===== src/rtl/bus_arbiter_pkg.sv =====
// Shared types and helpers for bus_arbiter.
// Holds the bus field widths, the arbiter state encoding and the master
// selection function used in the IDLE state.
// The optional macro BUS_ARBITER_ROUND_ROBIN_EN is consumed by bus_arbiter,
// which passes the appropriate conflict winner into select_master.
package bus_arbiter_pkg;

  localparam int unsigned ADDR_W = 32;
  localparam int unsigned DATA_W = 32;
  localparam int unsigned STRB_W = DATA_W / 8;

  typedef enum logic [1:0] {
    IDLE   = 2'd0,
    OWN_M0 = 2'd1,
    OWN_M1 = 2'd2
  } arbiter_state_t;

  // Returns the master to route: the sole requester, or prio on a conflict.
  // With no requester the last-served master is kept so the muxes stay quiet.
  function automatic logic select_master(input logic valid0, input logic valid1,
                                         input logic last, input logic prio);
    logic sel;
    if (valid0 && valid1) sel = prio;
    else if (valid0)      sel = 1'b0;
    else if (valid1)      sel = 1'b1;
    else                  sel = last;
    return sel;
  endfunction

endpackage


===== src/rtl/bus_arbiter.sv =====
// Two-master to one-slave bus arbiter placed in front of the single-port RAM.
// m0 is instruction fetch, m1 is load/store. A granted transaction sees zero
// added latency; the grant is locked from first valid until the slave's ready
// so a multi-cycle read is never split between masters.
//
// Ports:
//   clk, reset                 clock, asynchronous active-high reset
//   m0_* / m1_*                master side: address, valid, wstrobe, wdata in;
//                              ready, rdata out
//   s_*                        slave side: address, valid, wstrobe, wdata out;
//                              ready, rdata in
//
// Parameter FIRST_PRIORITY: conflict winner in fixed-priority mode, and the
// first conflict winner after reset in round-robin mode.
// Macro BUS_ARBITER_ROUND_ROBIN_EN: when defined, conflicts alternate based on
// the last master served; otherwise FIRST_PRIORITY always wins.
module bus_arbiter
  import bus_arbiter_pkg::*;
#(
  parameter int unsigned FIRST_PRIORITY = 0
) (
  input  logic              clk,
  input  logic              reset,

  input  logic [ADDR_W-1:0] m0_address,
  input  logic              m0_valid,
  input  logic [STRB_W-1:0] m0_wstrobe,
  input  logic [DATA_W-1:0] m0_wdata,
  output logic              m0_ready,
  output logic [DATA_W-1:0] m0_rdata,

  input  logic [ADDR_W-1:0] m1_address,
  input  logic              m1_valid,
  input  logic [STRB_W-1:0] m1_wstrobe,
  input  logic [DATA_W-1:0] m1_wdata,
  output logic              m1_ready,
  output logic [DATA_W-1:0] m1_rdata,

  output logic [ADDR_W-1:0] s_address,
  output logic              s_valid,
  output logic [STRB_W-1:0] s_wstrobe,
  output logic [DATA_W-1:0] s_wdata,
  input  logic              s_ready,
  input  logic [DATA_W-1:0] s_rdata
);

  localparam logic FIRST_PRIO = 1'(FIRST_PRIORITY);

  arbiter_state_t state_q, state_d;
  logic           rr_last_q, rr_last_d;
  logic           owner;
  logic           idle_sel;
  logic           conflict_prio;

`ifdef BUS_ARBITER_ROUND_ROBIN_EN
  assign conflict_prio = ~rr_last_q;
`else
  assign conflict_prio = FIRST_PRIO;
`endif

  assign idle_sel = select_master(m0_valid, m1_valid, rr_last_q, conflict_prio);

  // State and last-served registers.
  always_ff @(posedge clk or posedge reset) begin
    if (reset) begin
      state_q   <= IDLE;
      rr_last_q <= ~FIRST_PRIO;
    end else begin
      state_q   <= state_d;
      rr_last_q <= rr_last_d;
    end
  end

  // Next state and current owner; the grant is frozen while in OWN_x.
  always_comb begin
    state_d   = state_q;
    rr_last_d = rr_last_q;
    owner     = 1'b0;
    unique case (state_q)
      IDLE: begin
        owner = idle_sel;
        if (m0_valid || m1_valid) begin
          if (s_ready) rr_last_d = idle_sel;
          else         state_d   = idle_sel ? OWN_M1 : OWN_M0;
        end
      end
      OWN_M0: begin
        owner = 1'b0;
        if (!m0_valid) begin
          state_d = IDLE;
        end else if (s_ready) begin
          state_d   = IDLE;
          rr_last_d = 1'b0;
        end
      end
      OWN_M1: begin
        owner = 1'b1;
        if (!m1_valid) begin
          state_d = IDLE;
        end else if (s_ready) begin
          state_d   = IDLE;
          rr_last_d = 1'b1;
        end
      end
      default: state_d = IDLE;
    endcase
  end

  // Routing: owner's request to the slave, slave ready to the owner only.
  // Reset gates the request so nothing reaches the RAM mid-reset.
  always_comb begin
    s_address = owner ? m1_address : m0_address;
    s_wdata   = owner ? m1_wdata   : m0_wdata;
    s_valid   = (owner ? m1_valid : m0_valid) && !reset;
    s_wstrobe = s_valid ? (owner ? m1_wstrobe : m0_wstrobe) : '0;
    m0_ready  = s_valid && !owner && s_ready;
    m1_ready  = s_valid &&  owner && s_ready;
    m0_rdata  = s_rdata;
    m1_rdata  = s_rdata;
  end

endmodule


===== config.mk =====
export PLATFORM = asap7
export DESIGN_NAME = bus_arbiter
export DESIGN_NICKNAME = d
export VERILOG_FILES = /design/src/rtl/bus_arbiter_pkg.sv /design/src/rtl/bus_arbiter.sv
export SDC_FILE = /design/constraint.sdc
export NUM_CORES = 1
export LEC_CHECK = 0
export ABC_AREA = 1
export BUFFER_PORTS_ARGS = -buffer_cell BUFx2_ASAP7_75t_R
export CELL_PAD_IN_SITES_DETAIL_PLACEMENT = 0
export CELL_PAD_IN_SITES_GLOBAL_PLACEMENT = 1
export CORE_MARGIN = 1
export CORE_UTILIZATION = 21
export CORNER = WC
export DETAILED_ROUTE_END_ITERATION = 16
export GPL_TIMING_DRIVEN = 0
export PLACE_DENSITY = 0.89
export SETUP_SLACK_MARGIN = 10.0
export SLEW_MARGIN = 5
export SYNTH_ARGS = -nofsm -noshare
export SYNTH_HDL_FRONTEND = slang
export SYNTH_SLANG_ARGS = --single-unit

===== constraint.sdc =====
# times in ps, capacitances in fF
create_clock -name clk -period 878 [get_ports clk]
set_input_delay 175.6 -clock clk [delete_from_list [all_inputs] [get_ports clk]]
set_output_delay 175.6 -clock clk [all_outputs]
set_load 10 [all_outputs]

==> results_dict.tcl, run 1 <==
set metrics [dict create \
    gr-total-overflow 0 \
    first_global_vias 3791 \
    power.leakage_nw 604 \
    crit_fanout 10 \
    worst_ep_arrival_time_ps 490 \
    drt_wl_total_um 1060 \
    number_of_stages_on_the_worst_hold_path 3 \
    tightestPinTransition_ps 133 \
    clock_latency_ps 63 \
    detail_route.drc_violations 0 \
    die_width_um 13.4 \
    io_pins 308 \
    syn2layout_area_growth_pct 83.8 \
    largest_net_degree_at_the_start_of_global_routing 11 \
    synth.lib_cells_used.distinct 22 \
    synth-warning-count 1 \
    switching_power_w 0.000207 \
    die_y_um 13.4 \
    finalWorstPathRequiredPeriod_ps 666 \
    worst_hold_margin_ps 108 \
    start_util_pct 21.2 \
    critical_path_buf_inv_count 6 \
    dpl-instance-area_um2 50.0 \
    post_synth_instance_area_um2 27.4 \
    tritoncts "built" \
    post-dp-hpwl_um 991 \
    cpLargestDelayFamily "buffers and inverters" \
    finalSetupViolCount 0 \
    status "finished, final reports clean" \
    detailroute.via_count 3500 \
    worst_ir_drop_vdd_v 0.00156 \
    p_sw_share_pct 64.7 \
    ctsResizeCount 0 \
    post-place-cells 679 \
    clockBufferDepth 2 \
    htreeDepth 1 \
    layout.cells.non_filler 683 \
    detailed_routing_iterations_pass_1 2 \
    synth.ff_latch_count 3 \
    final_antenna_net_count 0 \
    clockRootBuffer "BUFx4_ASAP7_75t_R" \
    fin_max_slew_vios 0 \
    design_area_um2 50.4 \
    timing.fmax_mhz 1500 \
    p_per_area_nw_per_um2 6340 \
    crit_chain "BUFx2 > INVx2 > OAI21x1 > AOI21x1 > BUFx6f > BUFx12f > BUFx12f > AO21x2 > BUFx2" \
    pwr-share-comb_pct 95.8 \
    ys_seq_area_share_pct 4.15 \
    finalNetCount 773 \
    seq_power_share_pct 1.9 \
    worst_hold_path_type "reg -> reg" \
    timing.critical_path.depth 9 \
    route.detailed.vias_per_inst 5.12 \
    timing.critical_path.slowest_stage_cell "BUFx2_ASAP7_75t_R" \
    cts.repair_timing.setup_buffer_count 0 \
    fin_tns_setup_ps 0 \
    die-area_um2 180 \
    end_kind "output pin" \
    finalHoldViolCount 0 \
    wl_per_cell_um 1.55 \
    cts_num_sinks 3 \
    worst_ep_required_time_ps 702 \
    synth_cells 318 \
    cts.reportedPaths.clkPinSlew_ps 15 \
    p_clk_share_pct 2.3 \
    floorplan.core_area_um2 129 \
    internal-power_w 0.000112 \
    worst_clock_skew_ps 1.26 \
    dr.first_iter.drc_count 22 \
    timing.reg2reg.worst_path_depth 5 \
    number_of_buffers_inserted_during_clock_tree_synthesis 3 \
    cap_violations 0 \
    port-buffer-count 275 \
    worst_slew_margin_rel_pct 58.4 \
    final_replace_weighted_congestion 0.578 \
    global_route.usage.total_pct 6.77 \
    fillers 693 \
    synthesis.area_per_instance_um2 0.0862 \
    row_count 42 \
    fraction_of_final_layout_cells_sized_beyond_drive_strength_1_pct 69.4 \
    antennaDiodeCount 0 \
    grt_setup_unrepaired "false" \
    period_share_pct 75.8 \
    grt_pass1_wl_um 1620 \
    ctsHoldBuffers 0 \
    setup.worst_path.class "in -> out" \
    crit_path_start_kind "input pin" \
    critical_path.max_stage_delay_ps 57 \
]
## per-layer routing
layer / share of wire, % / up-vias / track usage [%] / wire [µm]
M1: - / 1442 / - / -
M2: 29 / 1521 / 11.6 / 304
M3: 40 / 352 / 12.6 / 421
M4: 18 / 185 / 4.90 / 186
M5: 14 / 0 / 4.55 / 149
M6: 0 / 0 / 0 / 0
M7: 0 / - / 0 / 0
## registers in the layout, indices dropped and copies added (netlist names)
name,flops
state_q,2
rr_last_q,1
## synth_stat cells
cell	number	area, µm²
AND2x2_ASAP7_75t_R	3	0.262
AND3x1_ASAP7_75t_R	1	0.0875
AND4x1_ASAP7_75t_R	1	0.102
AO21x1_ASAP7_75t_R	17	1.49
AO21x2_ASAP7_75t_R	49	5.00
AOI21x1_ASAP7_75t_R	6	0.700
BUFx12f_ASAP7_75t_R	6	1.57
BUFx2_ASAP7_75t_R	64	4.67
BUFx3_ASAP7_75t_R	1	0.0875
BUFx5_ASAP7_75t_R	1	0.117
BUFx6f_ASAP7_75t_R	8	1.17
DFFASRHQNx1_ASAP7_75t_R	3	1.14
INVx1_ASAP7_75t_R	69	3.02
INVx2_ASAP7_75t_R	2	0.117
INVx4_ASAP7_75t_R	1	0.0875
MAJx2_ASAP7_75t_R	1	0.131
NAND2x1_ASAP7_75t_R	12	1.05
NOR2x1_ASAP7_75t_R	65	5.69
NOR3x1_ASAP7_75t_R	2	0.321
OA21x2_ASAP7_75t_R	1	0.102
OAI21x1_ASAP7_75t_R	4	0.467
TIEHIx1_ASAP7_75t_R	1	0.0437
## final timing paths
kind / from / to / slack (ps)
min in group asynchronous: reset / state_q[0]$_DFFE_PP0P_ / 126
max in group asynchronous: reset / rr_last_q$_DFFE_PP1P_ / 708
hold reg to reg: rr_last_q$_DFFE_PP1P_ / rr_last_q$_DFFE_PP1P_ / 108
setup reg to reg: state_q[0]$_DFFE_PP0P_ / state_q[1]$_DFFE_PP0P_ / 543
hold / removal: rr_last_q$_DFFE_PP1P_ / rr_last_q$_DFFE_PP1P_ / 108
setup / recovery: m0_valid / s_wdata[23] / 212
## placed cells by master (no fill, tap or decap)
master,netlist,layout
AO21x1_ASAP7_75t_R,17,17
OA21x2_ASAP7_75t_R,1,1
OAI21x1_ASAP7_75t_R,4,4
TIEHIx1_ASAP7_75t_R,1,3
AOI21x1_ASAP7_75t_R,6,6
MAJx2_ASAP7_75t_R,1,1
AND3x1_ASAP7_75t_R,1,1
NOR2x1_ASAP7_75t_R,65,65
BUFx2_ASAP7_75t_R,64,340
INVx4_ASAP7_75t_R,1,1
DFFASRHQNx1_ASAP7_75t_R,3,3
NOR3x1_ASAP7_75t_R,2,2
NAND2x1_ASAP7_75t_R,12,12
INVx2_ASAP7_75t_R,2,2
BUFx12f_ASAP7_75t_R,6,6
INVx1_ASAP7_75t_R,69,69
AND2x2_ASAP7_75t_R,3,3
BUFx5_ASAP7_75t_R,1,1
AND4x1_ASAP7_75t_R,1,1
BUFx4_ASAP7_75t_R,0,3
BUFx6f_ASAP7_75t_R,8,8
BUFx3_ASAP7_75t_R,1,1
AO21x2_ASAP7_75t_R,49,49
## cell families (layout without fill, tap and decap cells)
| logic type | count (synthesis) | in the layout | synth area share (%) |
|---|---|---|---|
| and+or+nand+nor | 84 | 84 | 27.4 |
| adders and majority gates | 1 | 1 | 0.479 |
| other | 1 | 3 | 0.160 |
| buffers and inverters | 152 | 431 | 39.5 |
| DFF | 3 | 3 | 4.15 |
| AOI/OAI and AO/OA | 77 | 77 | 28.3 |
## power groups by stage
stage                     sequential (W)   clock (W)  combinational (W)
after floorplan               0.00000620           0           0.000250
after global placement        0.00000627           0           0.000308
after detailed placement      0.00000627           0           0.000308
after CTS                     0.00000622  0.00000736           0.000309
after global routing          0.00000631  0.00000767           0.000316
final                         0.00000621  0.00000724           0.000306
## cell type report
type	instances	area (µm²)	share of cell area, %
inverter	72	3.22	6.40
clock buffer	4	0.379	0.753
sequential	3	1.14	2.26
buffer	80	7.61	15.1
tap	84	2.45	4.86
timing repair buffer	275	20.0	39.8
multi-input combinational	162	15.4	30.6
tie	3	0.131	0.260
## metrics by stage
stage / setup slack [ps] / utilization (%) / power, W
after floorplan: 292 / - / 0.000257
after global placement: 213 / 38.7 / 0.000314
after detailed placement: 209 / 38.7 / 0.000315
after CTS: 209 / 39.0 / 0.000322
after global routing: 195 / 39.0 / 0.000330
final: 212 / 39.0 / 0.000320
## tightest hold or removal path: cells and delay by family (launching register included)
family	cells	cell delay [ps]
compound gates	1	13
buf+inv	1	16
flops	1	80
simple gates	1	19
(Power assumes the default switching activity.)
==> run 2: changes to the inputs <==
--- a/config.mk
+++ b/config.mk
@@ -5,16 +5,16 @@
 export SDC_FILE = /design/constraint.sdc
 export NUM_CORES = 1
 export LEC_CHECK = 0
-export ABC_AREA = 1
+export ABC_AREA = 0
 export BUFFER_PORTS_ARGS = -buffer_cell BUFx2_ASAP7_75t_R
 export CELL_PAD_IN_SITES_DETAIL_PLACEMENT = 0
 export CELL_PAD_IN_SITES_GLOBAL_PLACEMENT = 1
 export CORE_MARGIN = 1
-export CORE_UTILIZATION = 21
+export CORE_UTILIZATION = 15
 export CORNER = WC
 export DETAILED_ROUTE_END_ITERATION = 16
 export GPL_TIMING_DRIVEN = 0
-export PLACE_DENSITY = 0.89
+export PLACE_DENSITY = 0.82
 export SETUP_SLACK_MARGIN = 10.0
 export SLEW_MARGIN = 5
 export SYNTH_ARGS = -nofsm -noshare
==> constraint.sdc (replaced) <==
# times in ps, capacitances in fF
create_clock -name clk -period 610 [get_ports clk]
set_input_delay 122 -clock clk [delete_from_list [all_inputs] [get_ports clk]]
set_output_delay 122 -clock clk [all_outputs]
set_load 10 [all_outputs]
==> run 2 against run 1 <==
Sequential share of layout area increased by 0.29 points. Via count decreased by 9.2%. Combinational power decreased by 55%. Hold slack got worse by 37 ps. Clock-buffer cell count unchanged. Routed wire length increased by 4.9%. Clock skew decreased by 0.25 ps. Synthesized cell count decreased by 24%. Area after synthesis decreased by 22%. Total power decreased by 52%. Register-to-register slack got worse by 170 ps. Critical path type is now reg -> out.
==> results_dict.tcl, run 2 <==
set metrics [dict create \
    layout_common_cells "BUFx2_ASAP7_75t_R (347), AND2x2_ASAP7_75t_R (75), AO21x1_ASAP7_75t_R (65), BUFx3_ASAP7_75t_R (9)" \
    worst_ep_required_time_ps 488 \
    seq_power_share_pct 2.6 \
    critical_path.max_stage_delay_ps 104 \
    reg2reg_to "state_q[1]$_DFFE_PP0P_" \
    finalSetupViolCount 0 \
    worst_hold_path_type "in -> async" \
    timing.critical_path.slowest_stage_cell "DFFASRHQNx1_ASAP7_75t_R" \
    htreeDepth 1 \
    layout_commonest_cell "BUFx2_ASAP7_75t_R" \
    p_sw_share_pct 61.0 \
    die-area_um2 194 \
    cts.reportedPaths.clkPinSlew_ps 15 \
    gr-total-overflow 0 \
    cts_num_sinks 3 \
    synth.lib_cells_used.distinct 16 \
    worst_ep_arrival_time_ps 461 \
    yosys-top-cells-count "AND2x2_ASAP7_75t_R (75), BUFx2_ASAP7_75t_R (75), AO21x1_ASAP7_75t_R (65), INVx1_ASAP7_75t_R (6), OA21x2_ASAP7_75t_R (6)" \
    period_share_pct 95.5 \
    largest_registers "state_q: 2 flops, rr_last_q: 1 flops" \
    timing.reg2reg.worst_path_depth 3 \
    post_synth_instance_area_um2 21.3 \
    worst_clock_skew_ps 1.01 \
    die_y_um 13.9 \
    tightestPinTransition_ps 91.6 \
    setup.worst_path.class "reg -> out" \
    worst_ir_drop_vdd_v 0.000938 \
    multi_input_comb_area_um2 13.8 \
    crit_fanout 10 \
    path_common_cell "BUFx3_ASAP7_75t_R" \
    p_per_area_nw_per_um2 3440 \
    synth_top_area_cell "AND2x2_ASAP7_75t_R" \
    crit_chain "AND2x4 > AO221x2 > BUFx3 > BUFx3 > AO21x1 > BUFx2" \
    ys_seq_area_share_pct 5.34 \
    p_clk_share_pct 6.7 \
    timing.fmax_mhz 1720 \
    finalWorstPathRequiredPeriod_ps 583 \
    ys.flop_type "DFFASRHQNx1_ASAP7_75t_R" \
    dr.first_iter.drc_count 32 \
    global_route.usage.total_pct 6.57 \
    start_util_pct 15.4 \
    fraction_of_final_layout_cells_sized_beyond_drive_strength_1_pct 84.3 \
    ctsHoldBuffers 0 \
    detail_route.drc_violations 0 \
    clockRootBuffer "BUFx4_ASAP7_75t_R" \
    synth-warning-count 1 \
    die_width_um 13.9 \
    largest_register_ffs 2 \
    end_kind "output pin" \
    finalNetCount 701 \
    switching_power_w 0.0000936 \
    detailroute.via_count 3177 \
    critical_path.startpoint "state_q[1]$_DFFE_PP0P_" \
    row_count 43 \
    status "finished, final reports clean" \
    drt_wl_total_um 1110 \
    clockBufferDepth 2 \
    grt_pass1_wl_um 1660 \
    register_with_the_most_flip_flops "state_q" \
    internal-power_w 0.0000593 \
    power.leakage_nw 578 \
    endpoint "s_wdata[25]" \
    reg2reg_slack_ps 373 \
    grt_setup_unrepaired "false" \
    crit_path_start_kind "register" \
    floorplan.core_area_um2 138 \
    synth_cells 243 \
    syn2layout_area_growth_pct 110 \
    fillers 690 \
    route.detailed.vias_per_inst 5.18 \
    fin_max_slew_vios 0 \
    worst_slew_margin_rel_pct 71.4 \
    wl_per_cell_um 1.82 \
    asyncSetResetFlopFracSynth_pct 100 \
    largest_net_degree_at_the_start_of_global_routing 11 \
    pwr-share-comb_pct 90.7 \
    synth.top_cells.by_area "AND2x2_ASAP7_75t_R (31%), AO21x1_ASAP7_75t_R (27%), BUFx2_ASAP7_75t_R (26%), DFFASRHQNx1_ASAP7_75t_R (5.3%), OA21x2_ASAP7_75t_R (2.9%)" \
    fin_tns_setup_ps 0 \
    first_global_vias 3385 \
    detailed_routing_iterations_pass_1 2 \
    clock_latency_ps 62 \
    final_replace_weighted_congestion 0.577 \
    io_pins 308 \
    antennaDiodeCount 0 \
    r2r_start "state_q[1]$_DFFE_PP0P_" \
    finalHoldViolCount 0 \
    area.sequential_um2 1.14 \
    fraction_of_the_core_area_covered_by_cells_at_the_end_of_the_flow_pct 32.4 \
    netlist.area_leader.share_pct 30.8 \
    synth.ff_latch_count 3 \
    post-dp-hpwl_um 1050 \
    synthesis.area_per_instance_um2 0.0876 \
    cap_violations 0 \
    tritoncts "built" \
    port-buffer-count 275 \
    number_of_buffers_inserted_during_clock_tree_synthesis 3 \
    final_antenna_net_count 0 \
]
run 2: cell count changes after synthesis, moves of 7 or more:
cell / delta
AND2x2_ASAP7_75t_R: +72
AO21x1_ASAP7_75t_R: +48
AO21x2_ASAP7_75t_R: -49
BUFx2_ASAP7_75t_R: +11
BUFx6f_ASAP7_75t_R: -7
INVx1_ASAP7_75t_R: -63
NAND2x1_ASAP7_75t_R: -11
NOR2x1_ASAP7_75t_R: -65
run 2: final cells by class:
cell class / count / share of cell area (%)
Tap cell: 86 / 5.62
Tie cell: 3 / 0.294
Buffer: 79 / 13.6
Clock buffer: 4 / 0.849
Sequential cell: 3 / 2.55
Multi-Input combinational cell: 154 / 30.9
Timing Repair Buffer: 278 / 45.6
Inverter: 6 / 0.588
run 2: per-layer routing:
| metal | track usage, % | routed length (µm) | up-vias |
|---|---|---|---|
| M6 | 0 | 0 | 0 |
| M2 | 12.4 | 352 | 1369 |
| M3 | 11.1 | 406 | 341 |
| M5 | 5.03 | 164 | 0 |
| M7 | 0 | 0 | - |
| M1 | - | - | 1287 |
| M4 | 4.47 | 190 | 180 |
run 2: worst min path at each step:
stage,slack (ps),startpoint,to
after floorplan,106,reset,rr_last_q$_DFFE_PP1P_
after global placement,119,state_q[1]$_DFFE_PP0P_,state_q[1]$_DFFE_PP0P_
after detailed placement,121,state_q[1]$_DFFE_PP0P_,state_q[1]$_DFFE_PP0P_
after CTS,71,reset,state_q[1]$_DFFE_PP0P_
after global routing,71,reset,state_q[1]$_DFFE_PP0P_
final,71,reset,state_q[1]$_DFFE_PP0P_
run 2: cells by family (layout without fill, tap and decap cells):
logic type,after synthesis,count (layout),share of synthesized area (%)
buffers and inverters,85,367,29.7
flip-flops,3,3,5.34
other,1,3,0.205
AND/OR/NAND/NOR,80,80,33.2
AO/OA/AOI/OAI,74,74,31.6
run 2: what timing repair did:
item,in CTS,in global routing
pin swaps,1,0
resized for setup,1,6
setup endpoints to repair,69,6
setup buffers,3,0
run 2: worst max-delay path, delay by kind of cell (launching register included):
| family | cells | cell delay, ps |
|---|---|---|
| compound gates | 2 | 102 |
| flops | 1 | 104 |
| buf+inv | 3 | 146 |
| simple gates | 1 | 42 |
run 2: metrics by stage:
stage / std cells / cell area (µm²) / hold slack [ps] / total power (W) / setup slack, ps
floorplan: 245 / 21.4 / 106 / 0.000107 / 97.1
global placement: 606 / 43.9 / 119 / 0.000143 / 12.4
detailed placement: 606 / 43.9 / 121 / 0.000143 / 10.4
CTS: 613 / 44.6 / 70.6 / 0.000154 / 17.8
global route: 613 / 44.6 / 70.8 / 0.000158 / 10.0
finish: 613 / 44.6 / 70.8 / 0.000153 / 27.3
run 2: power groups by stage:
stage               sequential (W)  clock (W)  combinational, W
global placement        0.00000406          0          0.000139
finish                  0.00000398  0.0000102          0.000139
CTS                     0.00000398  0.0000103          0.000140
detailed placement      0.00000406          0          0.000139
global route            0.00000401  0.0000106          0.000143
floorplan               0.00000403          0          0.000103
==> run 3: changes to the inputs <==
--- a/config.mk
+++ b/config.mk
@@ -9,7 +9,7 @@
 export BUFFER_PORTS_ARGS = -buffer_cell BUFx2_ASAP7_75t_R
 export CELL_PAD_IN_SITES_DETAIL_PLACEMENT = 0
 export CELL_PAD_IN_SITES_GLOBAL_PLACEMENT = 1
-export CORE_MARGIN = 1
+export CORE_MARGIN = 1.2
 export CORE_UTILIZATION = 15
 export CORNER = WC
 export DETAILED_ROUTE_END_ITERATION = 16
==> run 3 against run 2 <==
Maximum frequency is 0.28% higher. First-iteration DRC count is 59% higher. Via count is 1.7% higher. Largest power group unchanged. Critical endpoint is now s_wdata[24]. Global-route usage is 0.21 points lower. Final area is 0.33% higher. Combinational power hardly changed. Hold slack worse by 0.47 ps. Cell count stayed put. Clock skew is 0.36 ps higher.
==> results_dict.tcl, run 3 (synthesis results as in run 2) <==
set metrics [dict create \
    status "finished, final reports clean" \
    port-buffer-count 275 \
    setup.worst_path.class "reg -> out" \
    clockBufferDepth 2 \
    register_with_the_most_flip_flops "state_q" \
    routed-wl-m3_um 424 \
    crit_chain "AND2x4 > AO221x2 > BUFx3 > BUFx3 > AO21x1 > BUFx3" \
    grt_setup_unrepaired "true" \
    detail_route.drc_violations 0 \
    htreeDepth 1 \
    maxUsedRoutingLayer "M5" \
    largest_register_ffs 2 \
    dpl-instance-area_um2 43.9 \
    worst_ep_arrival_time_ps 459 \
    largest_net_degree_at_the_start_of_global_routing 11 \
    detailroute.via_count 3232 \
    die_width_um 14.3 \
    layout_common_cells "BUFx2_ASAP7_75t_R (337), AND2x2_ASAP7_75t_R (75), AO21x1_ASAP7_75t_R (65), BUFx3_ASAP7_75t_R (19)" \
    path_common_cell "BUFx3_ASAP7_75t_R" \
    timing.reg2reg.worst_path_depth 3 \
    gr-total-overflow 0 \
    fin_max_slew_vios 0 \
    grt_pass1_wl_um 1710 \
    cap_violations 0 \
    dr.first_iter.drc_count 51 \
    m2_length_um 332 \
    io_pins 308 \
    dp_slack_ps 19.7 \
    drt_wl_total_um 1140 \
    worst_ir_drop_vdd_v 0.000927 \
    post-dp-hpwl_um 1070 \
    clock_latency_ps 63 \
    reg2reg_to "state_q[1]$_DFFE_PP0P_" \
    reg2reg_slack_ps 372 \
    m4_wirelength_um 178 \
    timing.critical_path.slowest_stage_cell "DFFASRHQNx1_ASAP7_75t_R" \
    clockRootBuffer "BUFx4_ASAP7_75t_R" \
    fin_ws_ps 28.9 \
    syn2layout_area_growth_pct 110 \
    tightestPinTransition_ps 84.6 \
    worst_slew_margin_rel_pct 73.6 \
    number_of_buffers_inserted_during_clock_tree_synthesis 3 \
    end_kind "output pin" \
    route.detailed.vias_per_inst 5.27 \
    finalWorstPathRequiredPeriod_ps 581 \
    finalHoldViolCount 0 \
    finalSetupViolCount 0 \
    final_replace_weighted_congestion 0.548 \
    period_share_pct 95.3 \
    critical_path.max_stage_delay_ps 105 \
    antennaDiodeCount 0 \
    die_y_um 14.3 \
    final_antenna_net_count 0 \
    wl_per_cell_um 1.86 \
    largest_registers "state_q: 2 flops, rr_last_q: 1 flops" \
    row_count 43 \
    cts_num_sinks 3 \
    p_per_area_nw_per_um2 3440 \
    global_route.usage.total_pct 6.36 \
    fraction_of_final_layout_cells_sized_beyond_drive_strength_1_pct 84.3 \
    layout_commonest_cell "BUFx2_ASAP7_75t_R" \
    first_global_vias 3404 \
    die-area_um2 205 \
    start_util_pct 15.5 \
    worst_hold_path_type "in -> async" \
    timing.fmax_mhz 1720 \
    crit_fanout 10 \
    r2r_start "state_q[1]$_DFFE_PP0P_" \
    worst_clock_skew_ps 1.37 \
    floorplan.core_area_um2 137 \
    power.leakage_nw 584 \
    crit_path_start_kind "register" \
    finalNetCount 701 \
    worst_ep_required_time_ps 488 \
    fin_tns_setup_ps 0 \
    cts.reportedPaths.clkPinSlew_ps 15 \
    ctsHoldBuffers 0 \
    design_area_um2 44.8 \
    tritoncts "built" \
    detailed_routing_iterations_pass_1 4 \
]
## run 3: cell type report
type	instances	area [µm²]
Tap cell	86	2.51
Buffer	79	6.05
Fill cell	708	92.5
Clock buffer	4	0.379
Multi-Input combinational cell	154	13.8
Sequential cell	3	1.14
Tie cell	3	0.131
Inverter	6	0.262
Timing Repair Buffer	278	20.5
## run 3: worst max path at each step
stage,to,from,slack [ps]
after global placement,s_wdata[22],m0_valid,19
final,s_wdata[24],state_q[1]$_DFFE_PP0P_,29
after detailed placement,s_wdata[22],m0_valid,20
after floorplan,s_wdata[16],state_q[1]$_DFFE_PP0P_,97
after CTS,s_wdata[22],state_q[1]$_DFFE_PP0P_,14
after global routing,s_wdata[22],state_q[1]$_DFFE_PP0P_,10
## run 3: critical path: cells and delay by family, from the launching register on
family / cells / cell delay, ps
buf+inv: 3 / 139
simple gates: 1 / 42
compound gates: 2 / 107
flops: 1 / 105
## run 3: stage by stage
step	total power, W	cells	util [%]	hold WS [ps]
after floorplan	0.000107	245	-	106
after global placement	0.000143	606	32.0	118
after detailed placement	0.000143	606	32.0	121
after CTS	0.000154	613	32.5	70.1
after global routing	0.000159	613	32.6	70.5
final	0.000154	613	32.6	70.3
## run 3: report_power, final
group	internal (W)	switching [W]	total [W]
clock	0.00000807	0.00000231	0.0000104
sequential	0.00000370	0.000000282	0.00000399
combinational	0.0000481	0.0000911	0.000140
total	0.0000599	0.0000937	0.000154
## run 3: routing by layer
| layer | GRT usage (%) | up-vias |
|---|---|---|
| M2 | 10.8 | 1368 |
| M5 | 6.14 | 0 |
| M1 | - | 1287 |
| M4 | 4.09 | 207 |
| M6 | 0 | 0 |
| M7 | 0 | - |
| M3 | 10.9 | 370 |
## run 3: timing repair
| item | CTS | global route |
|---|---|---|
| gates resized for setup | 1 | 15 |
| setup buffers | 3 | 0 |
| pin swaps | 1 | 0 |
| setup endpoints to repair | 67 | 15 |
